Note: the PDK is modified. The flow below ran on ASAP7 with modified .lib files, in which the cells' delays, pin capacitances and power were randomly rescaled. The results are therefore not those of the original ASAP7. The other PDK files (.lef, .gds, wire RC) are unchanged.

==> src/rtl/feeder_pkg.sv <==
// Shared types and defaults for the ptos_word_feeder serialiser.
// FEEDER_PARITY_EN (in the top) enables the trailing even-parity cycle.
package feeder_pkg;

    localparam int DEFAULT_WIDTH = 8;

    typedef enum logic [1:0] {
        IDLE   = 2'd0,
        SHIFT  = 2'd1,
        PARITY = 2'd2
    } feeder_state_t;

    // Even parity: the appended bit makes the total count of ones even.
    function automatic logic even_parity(input logic [63:0] word);
        return ^word;
    endfunction

endpackage

==> src/rtl/ptos_word_feeder_bit_down_counter.sv <==
// Loadable down-counter with a zero flag; holds at zero instead of wrapping.
module bit_down_counter #(
    parameter int CNT_W = 3
) (
    input  logic             clk,
    input  logic             rst,
    input  logic             load,
    input  logic [CNT_W-1:0] load_value,
    input  logic             dec,
    output logic [CNT_W-1:0] count,
    output logic             zero
);

    logic [CNT_W-1:0] count_r;

    // Count register: load has priority over decrement.
    always_ff @(posedge clk or posedge rst) begin
        if (rst) begin
            count_r <= {CNT_W{1'b0}};
        end else if (load) begin
            count_r <= load_value;
        end else if (dec && (count_r != {CNT_W{1'b0}})) begin
            count_r <= count_r - CNT_W'(1);
        end else begin
            count_r <= count_r;
        end
    end

    assign count = count_r;
    assign zero  = (count_r == {CNT_W{1'b0}});

endmodule

==> src/rtl/ptos_word_feeder.sv <==
// Parallel-to-serial word feeder, MSB first, back-to-back streaming.
// Define FEEDER_PARITY_EN to append an even-parity bit after each word.
module ptos_word_feeder
    import feeder_pkg::*;
#(
    parameter int WIDTH = DEFAULT_WIDTH
) (
    input  logic             clk,
    input  logic             rst,
    input  logic [WIDTH-1:0] load_data,
    input  logic             load_valid,
    output logic             load_ready,
    output logic             serial_out,
    output logic             serial_valid,
    output logic             word_done
);

    localparam int CNT_W = $clog2(WIDTH);
    localparam logic [CNT_W-1:0] LAST_CNT = CNT_W'(WIDTH - 1);

    feeder_state_t    state_r;
    feeder_state_t    next_state_s;
    logic [WIDTH-1:0] shift_r;
    logic [CNT_W-1:0] bit_cnt_s;
    logic             cnt_zero_s;
    logic             cnt_dec_s;
    logic             accept_s;
`ifdef FEEDER_PARITY_EN
    logic             parity_r;
`endif

    // load_ready never looks at load_valid, so this has no combinational loop.
    assign accept_s  = load_valid && load_ready;
    assign cnt_dec_s = (state_r == SHIFT) && (bit_cnt_s != {CNT_W{1'b0}});

    bit_down_counter #(
        .CNT_W (CNT_W)
    ) u_bit_cnt (
        .clk        (clk),
        .rst        (rst),
        .load       (accept_s),
        .load_value (LAST_CNT),
        .dec        (cnt_dec_s),
        .count      (bit_cnt_s),
        .zero       (cnt_zero_s)
    );

    // State register.
    always_ff @(posedge clk or posedge rst) begin
        if (rst) begin
            state_r <= IDLE;
        end else begin
            state_r <= next_state_s;
        end
    end

    // Next-state and output decode; outputs depend only on state and count.
    always_comb begin
        next_state_s = state_r;
        load_ready   = 1'b0;
        word_done    = 1'b0;
        serial_out   = 1'b0;
        serial_valid = 1'b0;
        case (state_r)
            IDLE: begin
                load_ready = 1'b1;
                if (load_valid) begin
                    next_state_s = SHIFT;
                end else begin
                    next_state_s = IDLE;
                end
            end
            SHIFT: begin
                serial_out   = shift_r[WIDTH-1];
                serial_valid = 1'b1;
                if (cnt_zero_s) begin
`ifdef FEEDER_PARITY_EN
                    next_state_s = PARITY;
`else
                    load_ready = 1'b1;
                    word_done  = 1'b1;
                    if (load_valid) begin
                        next_state_s = SHIFT;
                    end else begin
                        next_state_s = IDLE;
                    end
`endif
                end else begin
                    next_state_s = SHIFT;
                end
            end
`ifdef FEEDER_PARITY_EN
            PARITY: begin
                serial_out   = parity_r;
                serial_valid = 1'b1;
                load_ready   = 1'b1;
                word_done    = 1'b1;
                if (load_valid) begin
                    next_state_s = SHIFT;
                end else begin
                    next_state_s = IDLE;
                end
            end
`endif
            default: begin
                next_state_s = IDLE;
            end
        endcase
    end

    // Shift register: reload on accept, zero-filled left shift while serialising.
    always_ff @(posedge clk or posedge rst) begin
        if (rst) begin
            shift_r <= {WIDTH{1'b0}};
        end else if (accept_s) begin
            shift_r <= load_data;
        end else if (state_r == SHIFT) begin
            shift_r <= {shift_r[WIDTH-2:0], 1'b0};
        end else begin
            shift_r <= shift_r;
        end
    end

`ifdef FEEDER_PARITY_EN
    // Parity is captured at accept since the data is only valid in that cycle.
    always_ff @(posedge clk or posedge rst) begin
        if (rst) begin
            parity_r <= 1'b0;
        end else if (accept_s) begin
            parity_r <= even_parity(64'(load_data));
        end else begin
            parity_r <= parity_r;
        end
    end
`endif

endmodule

==> config.mk <==
export PLATFORM = asap7
export DESIGN_NAME = ptos_word_feeder
export DESIGN_NICKNAME = d
export VERILOG_FILES = /design/src/rtl/feeder_pkg.sv /design/src/rtl/ptos_word_feeder_bit_down_counter.sv /design/src/rtl/ptos_word_feeder.sv
export SDC_FILE = /design/constraint.sdc
export NUM_CORES = 1
export LEC_CHECK = 0
export BC_NLDM_LIB_FILES = /design/modified/asap7sc7p5t_AO_RVT_FF_nldm_211120.lib /design/modified/asap7sc7p5t_INVBUF_RVT_FF_nldm_220122.lib /design/modified/asap7sc7p5t_OA_RVT_FF_nldm_211120.lib /design/modified/asap7sc7p5t_SIMPLE_RVT_FF_nldm_211120.lib /design/modified/asap7sc7p5t_SEQ_RVT_FF_nldm_220123.lib
export BUFFER_PORTS_ARGS = -buffer_cell BUFx2_ASAP7_75t_R
export CORE_MARGIN = 2
export CORE_UTILIZATION = 53
export CORNER = BC
export DETAILED_ROUTE_END_ITERATION = 10
export PLACE_DENSITY = 0.75
export SYNTH_ARGS = -nofsm -noshare
export SYNTH_HDL_FRONTEND = slang
export SYNTH_SLANG_ARGS = --single-unit
==> constraint.sdc <==
# times in ps, capacitances in fF
create_clock -name clk -period 180 [get_ports clk]
set_input_delay 18 -clock clk [delete_from_list [all_inputs] [get_ports clk]]
set_output_delay 18 -clock clk [all_outputs]
set_load 3 [all_outputs]
==> asap7_excerpts/config.mk <==
# Some lines of asap7/config.mk
# The design's config.mk overrides what is set with ?=.
export DONT_USE_CELLS          = *x1p*_ASAP7* *xp*_ASAP7*
export DONT_USE_CELLS          += SDF* ICG*
export MIN_ROUTING_LAYER       ?= M2
export MIN_CLK_ROUTING_LAYER   ?= M4
export MAX_ROUTING_LAYER       ?= M7
==> asap7_excerpts/tech.lef <==
# Some lines of asap7/lef/asap7_tech_1x_201209.lef
LAYER M1
  TYPE ROUTING ;
  DIRECTION VERTICAL ;
  PITCH 0.036 ;
  WIDTH 0.018 ;
END M1
LAYER M2
  TYPE ROUTING ;
  DIRECTION HORIZONTAL ;
  WIDTH 0.018 ;
  PITCH 0.045 0.036 ;
END M2
LAYER M3
  TYPE ROUTING ;
  DIRECTION VERTICAL ;
  PITCH 0.036 ;
  WIDTH 0.018 ;
END M3
LAYER M4
  TYPE ROUTING ;
  DIRECTION HORIZONTAL ;
  PITCH 0.048 ;
  WIDTH 0.024 ;
END M4
LAYER M5
  TYPE ROUTING ;
  DIRECTION VERTICAL ;
  PITCH 0.048 ;
  WIDTH 0.024 ;
END M5
LAYER M6
  TYPE ROUTING ;
  DIRECTION HORIZONTAL ;
  PITCH 0.064 ;
  WIDTH 0.032 ;
END M6
LAYER M7
  TYPE ROUTING ;
  DIRECTION VERTICAL ;
  PITCH 0.064 ;
  WIDTH 0.032 ;
  TYPE ROUTING ;
  DIRECTION VERTICAL ;
END M7
# Some lines of asap7/lef/asap7sc7p5t_28_R_1x_220121a.lef
SITE asap7sc7p5t
  CLASS CORE ;
  SIZE 0.054 BY 0.270 ;
END asap7sc7p5t
==> asap7_excerpts/setRC.tcl <==
# Some lines of asap7/setRC.tcl
# kohm/um and fF/um, for estimates until the routed wires are extracted.
set_layer_rc -layer M2 -resistance 4.62311E-02 -capacitance 1.84542E-01
set_layer_rc -layer M3 -resistance 3.63251E-02 -capacitance 1.53955E-01
set_layer_rc -layer M4 -resistance 2.03083E-02 -capacitance 1.89434E-01
set_layer_rc -layer M5 -resistance 1.93005E-02 -capacitance 1.71593E-01
set_layer_rc -layer M6 -resistance 1.18619E-02 -capacitance 1.76146E-01
set_layer_rc -layer M7 -resistance 1.25311E-02 -capacitance 1.47030E-01
set_wire_rc -signal -resistance 3.23151E-02 -capacitance 1.73323E-01
set_wire_rc -clock -resistance 5.13971E-02 -capacitance 1.44549E-01
==> asap7_excerpts/modified/cells.lib <==
/* Modified .lib (not the original ASAP7 values) */
/* Excerpt of the modified library that the flow read. It holds, for a selection of cell families,
   the type with the most total area after synthesis (run 1). It also covers part of the worst setup
   path after layout (run 1). Delay tables are given for some arcs of that path, cut to the rows and
   columns near its slews and loads. The other tables are samples, cut to their first index points.
   All files have the units and conditions of the first. Everything else is left out. */
/* /design/modified/asap7sc7p5t_AO_RVT_FF_nldm_211120.lib (modified) */
library (asap7sc7p5t_AO_RVT_FF_nldm_211120) {
  delay_model : table_lookup;
  capacitive_load_unit (1,ff);
  leakage_power_unit : "1pW";
  time_unit : "1ps";
  voltage_unit : "1V";
  input_threshold_pct_fall : 50;
  input_threshold_pct_rise : 50;
  nom_voltage : 0.77;
  output_threshold_pct_fall : 50;
  output_threshold_pct_rise : 50;
  slew_lower_threshold_pct_fall : 10;
  slew_lower_threshold_pct_rise : 10;
  slew_upper_threshold_pct_fall : 90;
  slew_upper_threshold_pct_rise : 90;
  lu_table_template (delay_template_7x7_x1) {
    variable_1 : input_net_transition;
    variable_2 : total_output_net_capacitance;
  }
  power_lut_template (power_template_7x7_x1) {
    variable_1 : input_transition_time;
    variable_2 : total_output_net_capacitance;
  }
  cell (AO222x2_ASAP7_75t_R) {
    area : 0.17496;
    leakage_power () {
      value : 129.137;
    }
    pin (Y) {
      direction : output;
      function : "(A1 * A2) + (B1 * B2) + (C1 * C2)";
      timing () {
        related_pin : "A1";
        timing_sense : positive_unate;
        timing_type : combinational;
        cell_rise (delay_template_7x7_x1) {
          index_1 ("5, 10, 20");
          index_2 ("1.44, 2.88, 5.76");
          values ( \
            "14.4659, 16.5898, 20.0877", \
            "15.473, 17.5886, 21.0898", \
            "17.7057, 19.8191, 23.3096" \
          );
        }
      }
      internal_power () {
        related_pin : "C2";
        when : "(!A1 * !A2 * !B1 * !B2 * C1)";
        rise_power (power_template_7x7_x1) {
          index_1 ("5, 10, 20");
          index_2 ("1.44, 2.88, 5.76");
          values ( \
            "0.205673, 0.213256, 0.222921", \
            "0.201332, 0.20878, 0.218778", \
            "0.197024, 0.201052, 0.204119" \
          );
        }
      }
    }
    pin (A1) {
      direction : input;
      capacitance : 0.434526;
    }
    pin (A2) {
      direction : input;
      capacitance : 0.410291;
    }
    pin (B1) {
      direction : input;
      capacitance : 0.431803;
    }
    pin (B2) {
      direction : input;
      capacitance : 0.39885;
    }
    pin (C1) {
      direction : input;
      capacitance : 0.463178;
    }
    pin (C2) {
      direction : input;
      capacitance : 0.432641;
    }
  }
}
/* /design/modified/asap7sc7p5t_INVBUF_RVT_FF_nldm_220122.lib (modified) */
library (asap7sc7p5t_INVBUF_RVT_FF_nldm_211120) {
  lu_table_template (delay_template_7x7_x1) {
    variable_1 : input_net_transition;
    variable_2 : total_output_net_capacitance;
  }
  power_lut_template (power_template_7x7_x1) {
    variable_1 : input_transition_time;
    variable_2 : total_output_net_capacitance;
  }
  cell (BUFx2_ASAP7_75t_R) {
    area : 0.0729;
    pin (Y) {
      direction : output;
      function : "A";
      timing () {
        related_pin : "A";
        timing_sense : positive_unate;
        timing_type : combinational;
        cell_rise (delay_template_7x7_x1) {
          index_1 ("5, 10");
          index_2 ("1.44, 2.88, 5.76");
          values ( \
            "8.59811, 10.1477, 12.8954", \
            "9.63125, 11.1769, 13.9263" \
          );
        }
      }
    }
    pin (A) {
      direction : input;
      capacitance : 0.461634;
    }
  }
  cell (BUFx6f_ASAP7_75t_R) {
    area : 0.1458;
    leakage_power () {
      value : 216.572;
    }
    pin (Y) {
      direction : output;
      function : "A";
      internal_power () {
        related_pin : "A";
        rise_power (power_template_7x7_x1) {
          index_1 ("5, 10");
          index_2 ("2.88, 5.76, 11.52");
          values ( \
            "0.357634, 0.372247, 0.389495", \
            "0.348891, 0.362671, 0.374974" \
          );
        }
      }
    }
    pin (A) {
      direction : input;
      capacitance : 1.06653;
    }
  }
  cell (INVx1_ASAP7_75t_R) {
    area : 0.04374;
    leakage_power () {
      value : 20.5482;
    }
    pin (Y) {
      direction : output;
      function : "!A";
      timing () {
        related_pin : "A";
        timing_sense : negative_unate;
        timing_type : combinational;
        cell_rise (delay_template_7x7_x1) {
          index_1 ("40, 80");
          index_2 ("1.44, 2.88");
          values ( \
            "10.7703, 15.0085", \
            "14.5531, 20.2027" \
          );
        }
      }
    }
    pin (A) {
      direction : input;
      capacitance : 0.74525;
    }
  }
}
/* /design/modified/asap7sc7p5t_OA_RVT_FF_nldm_211120.lib (modified) */
library (asap7sc7p5t_OA_RVT_FF_nldm_211120) {
  lu_table_template (delay_template_7x7_x1) {
    variable_1 : input_net_transition;
    variable_2 : total_output_net_capacitance;
  }
  cell (OA211x2_ASAP7_75t_R) {
    area : 0.11664;
    leakage_power () {
      value : 123.054;
    }
    pin (Y) {
      direction : output;
      function : "(A1 * B * C) + (A2 * B * C)";
      timing () {
        related_pin : "A1";
        timing_sense : positive_unate;
        timing_type : combinational;
        cell_rise (delay_template_7x7_x1) {
          index_1 ("5, 10, 20");
          index_2 ("1.44, 2.88");
          values ( \
            "14.5193, 16.6826", \
            "15.584, 17.6756", \
            "17.6341, 19.7765" \
          );
        }
      }
    }
    pin (A1) {
      direction : input;
      capacitance : 0.427521;
    }
    pin (A2) {
      direction : input;
      capacitance : 0.450631;
    }
    pin (B) {
      direction : input;
      capacitance : 0.345243;
    }
    pin (C) {
      direction : input;
      capacitance : 0.353336;
    }
  }
}
/* /design/modified/asap7sc7p5t_SIMPLE_RVT_FF_nldm_211120.lib (modified) */
library (asap7sc7p5t_SIMPLE_RVT_FF_nldm_250407) {
  lu_table_template (delay_template_7x7) {
    variable_1 : input_net_transition;
    variable_2 : total_output_net_capacitance;
  }
  cell (AND2x2_ASAP7_75t_R) {
    area : 0.08748;
    cell_leakage_power : 102.356;
    leakage_power () {
      value : 102.356;
    }
    pin (Y) {
      direction : output;
      function : "(A * B)";
    }
    pin (A) {
      direction : input;
      capacitance : 0.497664;
    }
    pin (B) {
      direction : input;
      capacitance : 0.50777;
    }
  }
  cell (AND3x1_ASAP7_75t_R) {
    area : 0.08748;
    pin (Y) {
      direction : output;
      function : "(A * B * C)";
      timing () {
        related_pin : "A";
        timing_sense : positive_unate;
        timing_type : combinational;
        cell_rise (delay_template_7x7) {
          index_1 ("10, 20, 40");
          index_2 ("0.72, 1.44");
          values ( \
            "16.4471, 18.909", \
            "18.8543, 21.3291", \
            "22.0968, 24.5964" \
          );
        }
      }
    }
    pin (A) {
      direction : input;
      capacitance : 0.574923;
    }
    pin (B) {
      direction : input;
      capacitance : 0.538953;
    }
    pin (C) {
      direction : input;
      capacitance : 0.567967;
    }
  }
  cell (NAND2x1_ASAP7_75t_R) {
    area : 0.08748;
    cell_leakage_power : 40.1625;
    leakage_power () {
      value : 40.1625;
    }
    pin (Y) {
      direction : output;
      function : "(!A) + (!B)";
      timing () {
        related_pin : "A";
        timing_sense : negative_unate;
        timing_type : combinational;
        cell_rise (delay_template_7x7) {
          index_1 ("5, 10");
          index_2 ("0.72, 1.44");
          values ( \
            "5.58356, 7.02518", \
            "6.76367, 8.2139" \
          );
        }
      }
    }
    pin (A) {
      direction : input;
      capacitance : 1.12214;
    }
    pin (B) {
      direction : input;
      capacitance : 1.12377;
    }
  }
  cell (NOR2x2_ASAP7_75t_R) {
    area : 0.1458;
    cell_leakage_power : 68.8112;
    leakage_power () {
      value : 68.8112;
    }
    pin (Y) {
      direction : output;
      function : "(!A * !B)";
      timing () {
        related_pin : "A";
        timing_sense : negative_unate;
        timing_type : combinational;
        cell_rise (delay_template_7x7) {
          index_1 ("5, 10");
          index_2 ("1.44, 2.88");
          values ( \
            "6.41992, 8.23243", \
            "7.54961, 9.42519" \
          );
        }
      }
    }
    pin (A) {
      direction : input;
      capacitance : 2.23481;
    }
    pin (B) {
      direction : input;
      capacitance : 2.36017;
    }
  }
  cell (OR2x2_ASAP7_75t_R) {
    area : 0.08748;
    cell_leakage_power : 105.731;
    leakage_power () {
      value : 105.731;
    }
    pin (Y) {
      direction : output;
      function : "(A) + (B)";
      timing () {
        related_pin : "A";
        timing_sense : positive_unate;
        timing_type : combinational;
        cell_rise (delay_template_7x7) {
          index_1 ("5, 10");
          index_2 ("1.44, 2.88");
          values ( \
            "11.8555, 13.8104", \
            "13.1509, 15.1007" \
          );
        }
      }
    }
    pin (A) {
      direction : input;
      capacitance : 0.62579;
    }
    pin (B) {
      direction : input;
      capacitance : 0.623526;
    }
  }
  cell (TIEHIx1_ASAP7_75t_R) {
    area : 0.04374;
    cell_leakage_power : 0.769713;
    leakage_power () {
      value : 0.769713;
    }
    pin (H) {
      direction : output;
      function : "1";
    }
  }
  cell (XOR2x2_ASAP7_75t_R) {
    area : 0.16038;
    cell_leakage_power : 178.224;
    leakage_power () {
      value : 178.224;
    }
    pin (Y) {
      direction : output;
      function : "(A * !B) + (!A * B)";
      timing () {
        related_pin : "A";
        timing_sense : non_unate;
        timing_type : combinational;
        cell_rise (delay_template_7x7) {
          index_1 ("5, 10, 20");
          index_2 ("1.44, 2.88");
          values ( \
            "28.6345, 31.8392", \
            "30.4534, 33.6632", \
            "33.6167, 36.8292" \
          );
        }
      }
    }
    pin (A) {
      direction : input;
      capacitance : 0.906202;
    }
    pin (B) {
      direction : input;
      capacitance : 0.984383;
    }
  }
}
/* /design/modified/asap7sc7p5t_SEQ_RVT_FF_nldm_220123.lib (modified) */
library (asap7sc7p5t_SEQ_RVT_FF_nldm_220123) {
  lu_table_template (delay_template_7x7) {
    variable_1 : input_net_transition;
    variable_2 : total_output_net_capacitance;
  }
  power_lut_template (passive_power_template_7x1) {
    variable_1 : input_transition_time;
  }
  cell (DFFASRHQNx1_ASAP7_75t_R) {
    area : 0.37908;
    leakage_power () {
      value : 97.2422;
    }
    pin (QN) {
      direction : output;
      function : "IQN";
      timing () {
        related_pin : "CLK";
        timing_sense : non_unate;
        timing_type : rising_edge;
        cell_fall (delay_template_7x7) {
          index_1 ("5, 10, 20");
          index_2 ("5.76, 11.52");
          values ( \
            "57.5177, 73.3642", \
            "59.0834, 74.9293", \
            "61.9446, 77.7878" \
          );
        }
      }
    }
    pin (CLK) {
      direction : input;
      capacitance : 0.442774;
      internal_power () {
        when : "(!D * !RESETN * !SETN * !QN)";
        rise_power (passive_power_template_7x1) {
          index_1 ("5, 10, 20");
          values ( \
            "0.270945, 0.267025, 0.263227" \
          );
        }
      }
    }
    pin (D) {
      direction : input;
      capacitance : 0.548618;
    }
    pin (RESETN) {
      direction : input;
      capacitance : 0.70656;
    }
    pin (SETN) {
      direction : input;
      capacitance : 1.02472;
    }
    ff (IQN,IQNN) {
      clear : "!SETN";
      clocked_on : "CLK";
      next_state : "!D";
      preset : "!RESETN";
    }
  }
}
The following results are with the modified .lib, not the original.
### Word-level counts from Yosys, hierarchy flattened

Index checks and enable logic that the tools add are counted.
Widths: inputs -> output; s select.

* logic and storage cells: 25
* register bits: 13
* output and inout port bits: 4
* input port bits: 11

* equal/unequal tests: 1
* reductions and logical operators: 8
* add/sub/neg operators: 1
* muxes and demuxes: 12

Operator list (count)
* $mux 8: 2
* $mux 3: 2
* $mux 1: 5
* $pmux 2 s2: 1
* $reduce_bool 2->1: 2
* $logic_and 1x1->1: 3
* $logic_not 3->1: 1
* $reduce_bool 3->1: 1
* $sub 3x1->3 const B: 1
* $eq 2x1->1 const B: 1
* $logic_not 2->1: 1
* $mux 2: 1
* $pmux 1 s2: 1

### Depth between registers and ports, before layout

Gate-level depths: netlist (run 1).

* depth after elaboration: 5
* gate-level depth with buffers: 5
* depth with buffers taken out: 3

### Modules after synthesis

Synthesis (run 1) repeated with hierarchy kept, for this count alone.

* cells, all modules: 89
* area, all modules: 11.635 um^2

Modules (own cells, without submodules)
* ptos_word_feeder: instances 1, seq. area each 3.412 um^2, cells an instance 67, area each 8.835 um^2
* bit_down_counter: instances 1, seq. area each 1.137 um^2, cells an instance 22, area each 2.799 um^2

### Worst setup path after synthesis (run 1)

OpenSTA, ideal clock, no wires.

* path type: reg-to-reg
* start: register u_bit_cnt.count_r[0], in the netlist u_bit_cnt.count[0]
* end: register shift_r[1]
* setup time: 14.6 ps
* setup slack: 47.9 ps
* buffers on the path: 1
* period minus slack after synthesis: 132.1 ps
* arrival: 117.5 ps
* required time: 165.4 ps
* cell stages (with the launch flop): 5
* cell sequence: DFFASRHQNx1 AND4x2 AO21x1 AO222x2 BUFx6f

* cells in the longest elaborated chain, start to end: 5
* elaborated cells on any way between the ends: 6
* classes of those cells: 3 x mux; 3 x reduce/logical

Ends and longest elaborated chain
* from (decl): line ptos_word_feeder_bit_down_counter.sv:14 `logic [CNT_W-1:0] count_r;`
* from (signal assigned): line ptos_word_feeder_bit_down_counter.sv:19 `count_r <= {CNT_W{1'b0}};`
* from (signal assigned): line ptos_word_feeder_bit_down_counter.sv:21 `count_r <= load_value;`
* from (signal assigned): line ptos_word_feeder_bit_down_counter.sv:23 `count_r <= count_r - CNT_W'(1);`
* $logic_not 3->1 (*): line ptos_word_feeder_bit_down_counter.sv:30 `assign zero = (count_r == {CNT_W{1'b0}});`
* $mux 1 (*): line ptos_word_feeder.sv:76 `if (cnt_zero_s) begin`
* $pmux 1 s2 (*): line ptos_word_feeder.sv:64 `case (state_r)`
* $logic_and 1x1->1 (*): line ptos_word_feeder.sv:33 `assign accept_s = load_valid && load_ready;`
* $mux 8 or $reduce_bool 2->1 (tied branches)
* to (signal assigned): line ptos_word_feeder.sv:114 `shift_r <= {WIDTH{1'b0}};`
* to (signal assigned): line ptos_word_feeder.sv:116 `shift_r <= load_data;`
* to (signal assigned): line ptos_word_feeder.sv:118 `shift_r <= {shift_r[WIDTH-2:0], 1'b0};`
* to (decl): line ptos_word_feeder.sv:23 `logic [WIDTH-1:0] shift_r;`

Every way passes the cells marked *; elsewhere a longest branch is shown, timed or not.
A chain may end at the register's enable or synchronous reset.

### Final worst setup path (run 1)

* start: register state_r[0]
* end: output word_done

* cells in the longest elaborated chain, start to end: 2

Ends and longest elaborated chain
* from (decl): line ptos_word_feeder.sv:21 `feeder_state_t state_r;`
* from (signal assigned): line ptos_word_feeder.sv:53 `state_r <= next_state_s;`
* $eq 2x1->1: line ptos_word_feeder.sv:64
* $mux 1: line ptos_word_feeder.sv:64
* to (decl): line ptos_word_feeder.sv:15 `output logic word_done`

Every way passes these cells.

### Cells and area after synthesis (run 1), for the excerpt's cell types

Instances and area
* DFFASRHQNx1: count 12, area of all instances 4.549 um^2
* AO222x2: count 7, area of all instances 1.225 um^2
* BUFx6f: count 8, area of all instances 1.166 um^2
* INVx1: count 14, area of all instances 0.612 um^2
* OR2x2: count 3, area of all instances 0.262 um^2
* AND2x2: count 2, area of all instances 0.175 um^2
* NAND2x1: count 2, area of all instances 0.175 um^2
* XOR2x2: count 1, area of all instances 0.160 um^2
* BUFx2: count 2, area of all instances 0.146 um^2
* NOR2x2: count 1, area of all instances 0.146 um^2
* OA211x2: count 1, area of all instances 0.117 um^2
* AND3x1: count 1, area of all instances 0.087 um^2
* TIEHIx1: count 1, area of all instances 0.044 um^2
* types not in the excerpt (8): count 8, area of all instances 0.860 um^2
* all cells: count 63, area of all instances 9.725 um^2

### Slew, load and delay along the final worst setup path (run 1)

Loads are pin plus wire capacitance. Wire resistance can move a delay away from a plain table lookup.

* path type: reg-to-output
* launch clock arrival: 19.2 ps

Arc by arc
* DFFASRHQNx1: arc CLK->QN, transitions rise->fall, wire delay to the input 0.0 ps, input slew 11.3 ps, load 9.21 fF, cell delay 67.8 ps, output arrival 86.9 ps
* INVx1: arc A->Y, transitions fall->rise, wire delay to the input 1.9 ps, input slew 62.5 ps, load 2.17 fF, cell delay 15.4 ps, output arrival 104.2 ps
* AND3x1: arc A->Y, transitions rise->rise, wire delay to the input 0.2 ps, input slew 19.4 ps, load 0.61 fF, cell delay 18.3 ps, output arrival 122.6 ps
* BUFx2: arc A->Y, transitions rise->rise, wire delay to the input 0.1 ps, input slew 8.4 ps, load 3.31 fF, cell delay 11.1 ps, output arrival 133.8 ps

* arrival: 134.1 ps
* required time: 162.0 ps
* setup slack: 27.9 ps

The following results are with the modified .lib, not the original.
==> flow_summary.yaml, run 1 <==
run_status:
  run_status: "finished, final reports clean"
global_routing:
  grt_remaining_overflow: 0
  grt_first_pass_wirelength_um: 269
  grt_util_all_layers: 0.0312
  first_global_vias: 566
  maximum_number_of_pins_on_one_net_before_global_route_repair: 13
timing:
  tightest_pin_transition_ps: 68.1
  final_hold_vio_count: 0
  grt_setup_unrepaired: "no"
  timing.fmax_mhz: 6570
  final-setup-viol-count: 0
  max-slew-margin-rel: 0.787
  timing.setup.tns_ps: 0
  final_max_slew_viol_count: 0
  finalCriticalPeriod_ps: 152
  post-route-period-util: 0.845
  fin_skew_ps: 1.38
power:
  power.share.switching: 0.391
  cellInternalPower_w: 0.000249
  peakVddDrop_uv: 6860
  share_of_power_burned_in_the_clock_network: 0.124
  cellPowerDensity_nw_per_um2: 36800
  power.leakage_nw: 3.82
  power_switching_w: 0.000160
  power.sequential.fraction: 0.399
  combPwrFrac: 0.477
flow_run:
  cap_violations: 0
layout:
  area_growth_pct: 14.4
  final_core_utilization: 0.652
  nNetsFinal: 94
  drive_gt1_frac: 0.427
  n_antenna_cell: 0
clock_tree:
  cts_root_buffer: "BUFx2_ASAP7_75t_R"
  cts-resized-gates: 0
  cts_hold_buffers: 0
  clock_tree.htree_level_count: 1
  number_of_setup_buffers_added_after_cts: 0
  tritoncts: "done"
  clock_sinks: 12
  clkLatencyLatePin_ps: 19
  clock_slew_at_reported_path_ffs_ps: 11
  clock_path_buffers: 2
  cts_made_buffers: 3
drt:
  drc: 0
  detail_route.first_pass.iterations: 2
  routed_wire_length_per_instance_um: 1.48
  overall_via_count_from_detail_route: 612
  post_drt_via_cell_ratio: 5.46
  drt-initial-drc-count: 23
  drt_wl_total_um: 166
  antenna_left: 0
floorplanning:
  dieArea_um2: 68.6
  floorplan.initialDensity: 0.570
  core-area_um2: 17.1
  std_cell_rows: 15
  die_y_extent_um: 8.28
  die-width_um: 8.28
  io_pins: 15
critical_path:
  worst_ep_arrival_time_ps: 134
  crit_path_max_fanout: 9
  timing.critical_path.to_type: "output pin"
  critical_path_buffers_and_inverters: 2
  crit_required_ps: 162
  timing_worst_setup_path_type: "flip-flop to output pin"
  critical-path-max-stage-delay_ps: 68
  worst_r2r_path_depth: 3
  worstSetupStartpointType: "flip-flop"
  crit_family: "flip-flops"
  critical_path.slowest_cell: "DFFASRHQNx1_ASAP7_75t_R"
  crit_path_cell_trace: "INVx1 -> AND3x1 -> BUFx2"
  cp.depth: 3
synthesis:
  yosys-top-cells-count: "INVx1_ASAP7_75t_R, DFFASRHQNx1_ASAP7_75t_R, BUFx6f_ASAP7_75t_R"
  synth.cell_area_um2: 9.73
  synth_top_cell_by_area: "DFFASRHQNx1_ASAP7_75t_R"
  yosys.area_share.adder: 0
  synth.yosys.warnings: 1
  postSynthAreaPerCell_um2: 0.154
  largest_family_of_logic_cells_by_synthesized_area: "buffers and inverters"
  synth_seq_cells: 12
  post_synth_xor_area_fraction: 0.0165
  part_of_the_yosys_area_used_for_sequential_elements: 0.468
  syn_inst: 63
  synth_simple_gate_area_share: 0.117
  most_instantiated_library_cell_after_synthesis: "INVx1_ASAP7_75t_R"
  synth.top_cells.by_area: "DFFASRHQNx1_ASAP7_75t_R, AO222x2_ASAP7_75t_R, BUFx6f_ASAP7_75t_R, INVx1_ASAP7_75t_R, OR2x2_ASAP7_75t_R"
  synth_compound_area_frac: 0.196
  synth.top_cell.area_share: 0.468
  postSynth.topFlopCell: "DFFASRHQNx1_ASAP7_75t_R"
  ys_async_sr_fraction: 1.00
  ys_types: 21
min_path:
  holdCritPathClass: "input port to async pin"
place:
  detailedPlacementHpwl_um: 131
  number_of_buffers_added_on_ports: 14
  gp_routability_congestion: 0.543
-- registers in the layout, indices dropped and copies added (netlist names) --
signal / cells
state_r: 1
u_bit_cnt.count: 3
shift_r: 8
-- worst paths after layout --
path	slack (ps)	endpoint	startpoint
setup / recovery	28	word_done	state_r[0]
hold / removal	1	shift_r[7]	rst
setup reg to reg	46	shift_r[3]	u_bit_cnt.count[2]
hold reg to reg	43	shift_r[0]	shift_r[0]
max in group asynchronous	168	shift_r[3]	rst
min in group clk	2	shift_r[0]	load_data[0]
-- power by group through the flow --
stage,registers (W),logic (W),clock network [W]
after floorplan,0.000153,0.000239,0
after global placement,0.000163,0.000194,0
after detailed placement,0.000165,0.000196,0
after CTS,0.000164,0.000196,0.0000513
after global routing,0.000166,0.000206,0.0000551
final,0.000163,0.000195,0.0000509
-- layout by cell type (no fill, tap or decap) --
cell                      n
AOI21x1_ASAP7_75t_R       1
AO32x1_ASAP7_75t_R        1
OR2x2_ASAP7_75t_R         3
AND3x1_ASAP7_75t_R        1
DFFASRHQNx1_ASAP7_75t_R  12
INVx1_ASAP7_75t_R        14
OA21x2_ASAP7_75t_R        1
BUFx4f_ASAP7_75t_R        1
OR3x1_ASAP7_75t_R         1
AND2x2_ASAP7_75t_R        2
OA211x2_ASAP7_75t_R       1
AO21x1_ASAP7_75t_R        1
NAND2x1_ASAP7_75t_R       2
AO222x2_ASAP7_75t_R       7
NOR2x2_ASAP7_75t_R        1
AND4x2_ASAP7_75t_R        1
TIEHIx1_ASAP7_75t_R      12
XOR2x2_ASAP7_75t_R        1
AOI22x1_ASAP7_75t_R       1
BUFx2_ASAP7_75t_R        17
NOR2x1_ASAP7_75t_R        1
-- metal layers --
metal | wire, um | track usage | vias up
M1 | - | - | 231
M2 | 59 | 0.0603 | 333
M3 | 78 | 0.0594 | 38
M4 | 19 | 0.0210 | 10
M5 | 10 | 0.0122 | 0
M6 | 0 | 0 | 0
M7 | 0 | 0 | -
-- area by class of cell --
class	count	area, um2
Clock buffer	4	0.335
Fill cell	93	5.93
Inverter	14	0.612
Multi-Input combinational cell	26	3.21
Sequential cell	12	4.55
Tap cell	30	0.875
Tie cell	12	0.525
Timing Repair Buffer	14	1.02
-- through the flow --
stage,hold WS (ps),instance area (um2),instances,setup slack [ps],total power [W]
floorplan,14.7,10.2,74,47.9,0.000391
detailed placement,21.7,10.8,108,48.6,0.000361
global route,0.995,11.1,112,23.3,0.000427
CTS,2.04,11.1,112,28.6,0.000411
global placement,21.6,10.8,108,50.3,0.000357
finish,1.35,11.1,112,27.9,0.000409
-- logic make-up after synthesis --
| group | count (synthesis) |
|---|---|
| xor+xnor | 1 |
| simple gates | 12 |
| buf+inv | 24 |
| flops | 12 |
| compound gates | 13 |
| other cells | 1 |
Note: power is estimated with default switching activity, not from simulation.
==> run 2, diff against run 1 <==
Settings changed: ABC_AREA from default to 1, CORE_UTILIZATION 53 to 55, PLACE_DENSITY 0.75 to 0.76.
Clock period 180 ps to 152 ps, I/O delays scaled along.
The following results are with the modified .lib, not the original.
==> flow_summary.yaml, run 2 <==
clock_tree:
  clock_path_buffers: 2
  clock_slew_at_reported_path_ffs_ps: 11
  cts_root_buffer: "BUFx2_ASAP7_75t_R"
  cts-resized-gates: 0
  number_of_setup_buffers_added_after_cts: 0
  clock_tree.htree_level_count: 1
  clock_sinks: 12
  tritoncts: "done"
  clkLatencyLatePin_ps: 19
  cts_made_buffers: 3
run_status:
  run_status: "finished, final reports clean"
timing:
  final_max_slew_viol_count: 0
  finalCriticalPeriod_ps: 136
  fin_skew_ps: 0.966
  final_hold_vio_count: 0
  post-route-period-util: 0.896
  hold-worst-slack_ps: 0.311
  timing.setup.tns_ps: 0
  final-setup-viol-count: 0
  tightest_pin_transition_ps: 46.9
  max-slew-margin-rel: 0.854
  timing.fmax_mhz: 7350
  grt_setup_unrepaired: "no"
drt:
  detail_route.first_pass.iterations: 2
  drt_wl_total_um: 206
  drc: 0
  overall_via_count_from_detail_route: 812
  drt-initial-drc-count: 43
  routed_wire_length_per_instance_um: 1.31
  post_drt_via_cell_ratio: 5.17
  antenna_left: 0
layout:
  layout_commonest_cell: "BUFx2_ASAP7_75t_R"
  largest_register_ffs: 8
  fillers: 123
  mostFrequentLayoutCells: "BUFx2_ASAP7_75t_R, INVx1_ASAP7_75t_R, AO21x1_ASAP7_75t_R"
  multi_input_area_um2: 5.58
  top_register: "shift_r"
  final-seq-area_um2: 4.55
  drive_gt1_frac: 0.296
  n_antenna_cell: 0
  area_growth_pct: 24.3
  final_core_utilization: 0.743
  nNetsFinal: 137
synthesis:
  synth.top_cell.area_share: 0.384
  part_of_the_yosys_area_used_for_sequential_elements: 0.384
  synth.cell_area_um2: 11.9
  ys_async_sr_fraction: 1.00
  yosys-top-cells-count: "INVx1_ASAP7_75t_R, AO21x1_ASAP7_75t_R, DFFASRHQNx1_ASAP7_75t_R"
  most_instantiated_library_cell_after_synthesis: "INVx1_ASAP7_75t_R"
  syn_inst: 90
  synth.yosys.warnings: 1
  synth_seq_cells: 12
  ys_types: 16
  postSynth.topFlopCell: "DFFASRHQNx1_ASAP7_75t_R"
  synth_top_cell_by_area: "DFFASRHQNx1_ASAP7_75t_R"
  postSynthAreaPerCell_um2: 0.132
  synth.top_cells.by_area: "DFFASRHQNx1_ASAP7_75t_R, AO21x1_ASAP7_75t_R, NAND2x2_ASAP7_75t_R, AOI21x1_ASAP7_75t_R, INVx1_ASAP7_75t_R"
critical_path:
  worstSetupStartpointType: "flip-flop"
  timing_worst_setup_path_type: "flip-flop to output pin"
  worst_ep_arrival_time_ps: 121
  worst_r2r_path_depth: 4
  crit_path_max_fanout: 11
  regToRegEndpoint: "shift_r[6]"
  crit_required_ps: 137
  timing.critical_path.to_type: "output pin"
  worstReg2RegStart: "u_bit_cnt.count[0]"
  regToRegSetupSlack_ps: 29
floorplanning:
  die-width_um: 8.64
  die_y_extent_um: 8.64
  std_cell_rows: 16
  io_pins: 15
  dieArea_um2: 74.7
  core-area_um2: 19.8
  floorplan.initialDensity: 0.598
min_path:
  hold_depth: 3
  holdCritPathClass: "input port to flip-flop"
  hold-path-endpoint: "shift_r[6]"
  hold_startpoint: "load_data[6]"
global_routing:
  maximum_number_of_pins_on_one_net_before_global_route_repair: 13
  grt_remaining_overflow: 0
  grt_first_pass_wirelength_um: 352
  first_global_vias: 772
  grt_util_all_layers: 0.0361
place:
  number_of_buffers_added_on_ports: 14
  gp_routability_congestion: 0.491
  detailedPlacementHpwl_um: 159
flow_run:
  cap_violations: 0
power:
  cellPowerDensity_nw_per_um2: 40200
  peakVddDrop_uv: 16800
  power.leakage_nw: 5.13
-- run 2: changes by cell type in the layout (fill, tap and decap cells not counted), moves of 3 or more --
cell / change
NAND3x1_ASAP7_75t_R: +3
NAND2x1_ASAP7_75t_R: +8
AO222x2_ASAP7_75t_R: -7
BUFx2_ASAP7_75t_R: +8
AOI21x1_ASAP7_75t_R: +7
NAND2x2_ASAP7_75t_R: +7
INVx1_ASAP7_75t_R: +6
AO21x1_ASAP7_75t_R: +16
OR2x2_ASAP7_75t_R: -3
-- run 2: final cells by class --
type	count	share of cell area
inverter	22	0.0762
tap	32	0.0633
sequential	12	0.309
timing repair buffer	23	0.115
tie	12	0.0356
multi-input combinational	52	0.379
clock buffer	4	0.0227
-- run 2: worst max path at each step --
stage / cells past startpoint / slack, ps / start / end
2_1_floorplan: 5 / 38 / u_bit_cnt.count[0] / shift_r[1]
3_3_place_gp: 4 / 33 / u_bit_cnt.count[0] / shift_r[2]
3_5_place_dp: 4 / 31 / u_bit_cnt.count[0] / shift_r[3]
4_1_cts: 3 / 16 / u_bit_cnt.count[0] / load_ready
5_1_grt: 3 / 10 / u_bit_cnt.count[0] / load_ready
6_report: 3 / 16 / u_bit_cnt.count[0] / load_ready
-- run 2: kinds of logic (layout without fill, tap and decap cells) --
group | Yosys count | after routing | share of synthesized area
other | 1 | 12 | 0.00369
and+or+nand+nor | 24 | 24 | 0.235
DFF | 12 | 12 | 0.384
buffers and inverters | 25 | 49 | 0.141
AOI/OAI and AO/OA | 28 | 28 | 0.236
-- run 2: timing repair --
| action | 4_1_cts | 5_1_grt |
|---|---|---|
| endpoints found under the setup margin | 0 | 0 |
| endpoints found under the hold margin | 15 | 4 |
| hold buffers | 4 | 4 |
-- run 2: through the flow --
stage	power, W	cells	area (um2)	setup slack (ps)
CTS	0.000596	153	14.4	16.1
detailed placement	0.000533	145	13.8	31.1
global placement	0.000529	145	13.8	32.8
global route	0.000620	157	14.7	10.4
finish	0.000592	157	14.7	15.9
floorplan	0.000506	101	12.3	37.5
-- run 2: layer usage --
metal	track usage	wire length (um)	vias up
M1	-	-	333
M4	0.0172	16	13
M6	0	0	0
M2	0.0755	79	428
M3	0.0647	98	38
M7	0	0	-
M5	0.0201	11	0
-- run 2: report_power, final --
group | switching, W | internal, W
logic | 0.000214 | 0.000132
registers | 0.0000368 | 0.000149
clock network | 0.0000376 | 0.0000234
-- run 2: critical path, cell delays in order (launching register included) --
cell and delay [ps]:
DFFASRHQNx1_ASAP7_75t_R 53, NAND2x1_ASAP7_75t_R 14, OAI21x1_ASAP7_75t_R 16, BUFx2_ASAP7_75t_R 16
==> run 3, diff against run 2 <==
Settings changed: MAX_ROUTING_LAYER from default to M5.
The following results are with the modified .lib, not the original.
==> flow_summary.yaml, run 3 (synthesized netlist as in run 2, its figures left out) <==
critical_path:
  critical_path_buffers_and_inverters: 1
  crit_path_cell_trace: "NAND2x1 -> OAI21x1 -> BUFx2"
  regToRegEndpoint: "shift_r[7]"
  crit_path_max_fanout: 11
  regToRegSetupSlack_ps: 29
  crit_family: "flip-flops"
  timing.critical_path.to_type: "output pin"
  worst_r2r_path_depth: 4
  worstSetupStartpointType: "flip-flop"
  timing_worst_setup_path_type: "flip-flop to output pin"
  setup.worst_path.start: "u_bit_cnt.count[0]"
  worst_ep_arrival_time_ps: 120
  cp.depth: 3
  critical_path.slowest_cell: "DFFASRHQNx1_ASAP7_75t_R"
  crit_path_end: "load_ready"
  critical-path-max-stage-delay_ps: 53
  worstReg2RegStart: "u_bit_cnt.count[0]"
  crit_required_ps: 137
drt:
  drt-initial-drc-count: 32
  overall_via_count_from_detail_route: 833
  drt_wl_total_um: 221
  dr_wl_m4_um: 18
  detail_route.first_pass.iterations: 2
  m3_length_um: 107
  antenna_left: 0
  routed_wire_length_per_instance_um: 1.41
  route.layer.m2.wl_um: 76
  post_drt_via_cell_ratio: 5.31
  drc: 0
timing:
  timing.fmax_mhz: 7380
  post-route-period-util: 0.892
  max-slew-margin-rel: 0.848
  tightest_pin_transition_ps: 48.7
  finalCriticalPeriod_ps: 136
  final-setup-viol-count: 0
  final_max_slew_viol_count: 0
  grt_setup_unrepaired: "no"
  fin_skew_ps: 1.03
  timing.setup.tns_ps: 0
  final_hold_vio_count: 0
global_routing:
  grt_remaining_overflow: 0
  maximum_number_of_pins_on_one_net_before_global_route_repair: 13
  grt_util_all_layers: 0.0495
  grt_first_pass_wirelength_um: 364
  first_global_vias: 826
layout:
  layout_commonest_cell: "BUFx2_ASAP7_75t_R"
  area_growth_pct: 24.3
  top_register: "shift_r"
  fillers: 122
  final_core_utilization: 0.743
  drive_gt1_frac: 0.296
  largest_register_ffs: 8
  nNetsFinal: 137
  finalInstanceArea_um2: 14.7
  n_antenna_cell: 0
  fin_cells: 157
  mostFrequentLayoutCells: "BUFx2_ASAP7_75t_R, INVx1_ASAP7_75t_R, AO21x1_ASAP7_75t_R"
place:
  detailedPlacementHpwl_um: 163
  placed_instance_area_um2: 13.8
  number_of_buffers_added_on_ports: 14
  dpl.cell_count: 145
  gp_routability_congestion: 0.549
floorplanning:
  core-area_um2: 19.8
  io_pins: 15
  die_y_extent_um: 8.64
  die-width_um: 8.64
  std_cell_rows: 16
  dieArea_um2: 74.7
  floorplan.initialDensity: 0.598
flow_run:
  cap_violations: 0
clock_tree:
  cts-resized-gates: 0
  clkLatencyLatePin_ps: 19
  clock_sinks: 12
  number_of_setup_buffers_added_after_cts: 0
  clock_path_buffers: 2
  clock_tree.htree_level_count: 1
  clock_slew_at_reported_path_ffs_ps: 11
  cts_root_buffer: "BUFx2_ASAP7_75t_R"
  cts_made_buffers: 3
  tritoncts: "done"
power:
  peakVddDrop_uv: 15500
  power.leakage_nw: 5.13
  cellPowerDensity_nw_per_um2: 40400
min_path:
  holdCritPathClass: "input port to flip-flop"
run_status:
  run_status: "finished, final reports clean"
run 3: cell counts in the layout (fill, tap and decap cells not counted):
Identical to the previous run, type by type.
run 3: cell type report:
type                    count  area, um2  share of cell area
multi-input cells          52       5.58               0.379
flip-flops and latches     12       4.55               0.309
repair buffers             23       1.69               0.115
inverters                  22       1.12              0.0762
well taps                  32      0.933              0.0633
tie cells                  12      0.525              0.0356
clock buffers               4      0.335              0.0227
run 3: routing by layer:
| layer | GRT usage | part of all wire |
|---|---|---|
| M5 | 0.0266 | 0.077 |
| M7 | - | 0 |
| M4 | 0.0182 | 0.081 |
| M2 | 0.0709 | 0.34 |
| M3 | 0.0715 | 0.48 |
| M6 | - | 0 |
run 3: repair_timing:
item / in CTS / in global routing
hold buffers: 8 / 0
endpoints found under the hold margin: 16 / 0
setup endpoints to repair: 0 / 0
run 3: where the power goes:
group	internal, W	switching [W]
clock	0.0000234	0.0000382
sequential	0.000149	0.0000377
combinational	0.000132	0.000215
total	0.000304	0.000291
run 3: metrics by stage:
step | hold slack (ps) | total power (W) | setup slack (ps)
3_5_place_dp | 19.4 | 0.000534 | 30.9
6_report | 0.647 | 0.000595 | 16.5
3_3_place_gp | 19.2 | 0.000529 | 32.7
2_1_floorplan | 11.1 | 0.000506 | 37.5
5_1_grt | 0.243 | 0.000621 | 12.7
4_1_cts | 0.480 | 0.000599 | 16.3
run 3: worst min-delay path by stage:
stage                       from  depth (start not counted)  slack (ps)         end
finish              load_data[1]                          3         0.6  shift_r[1]
global route        load_data[1]                          3         0.2  shift_r[1]
CTS                 load_data[1]                          3         0.5  shift_r[1]
detailed placement  load_data[0]                          3          19  shift_r[0]
global placement    load_data[0]                          3          19  shift_r[0]
floorplan           load_data[0]                          2          11  shift_r[0]
run 3: worst reg2reg max path: stages, from the launching register on:
cell and delay [ps]:
DFFASRHQNx1_ASAP7_75t_R 53, NAND2x1_ASAP7_75t_R 14, OAI21x1_ASAP7_75t_R 16, AO21x1_ASAP7_75t_R 19, NAND2x2_ASAP7_75t_R 6
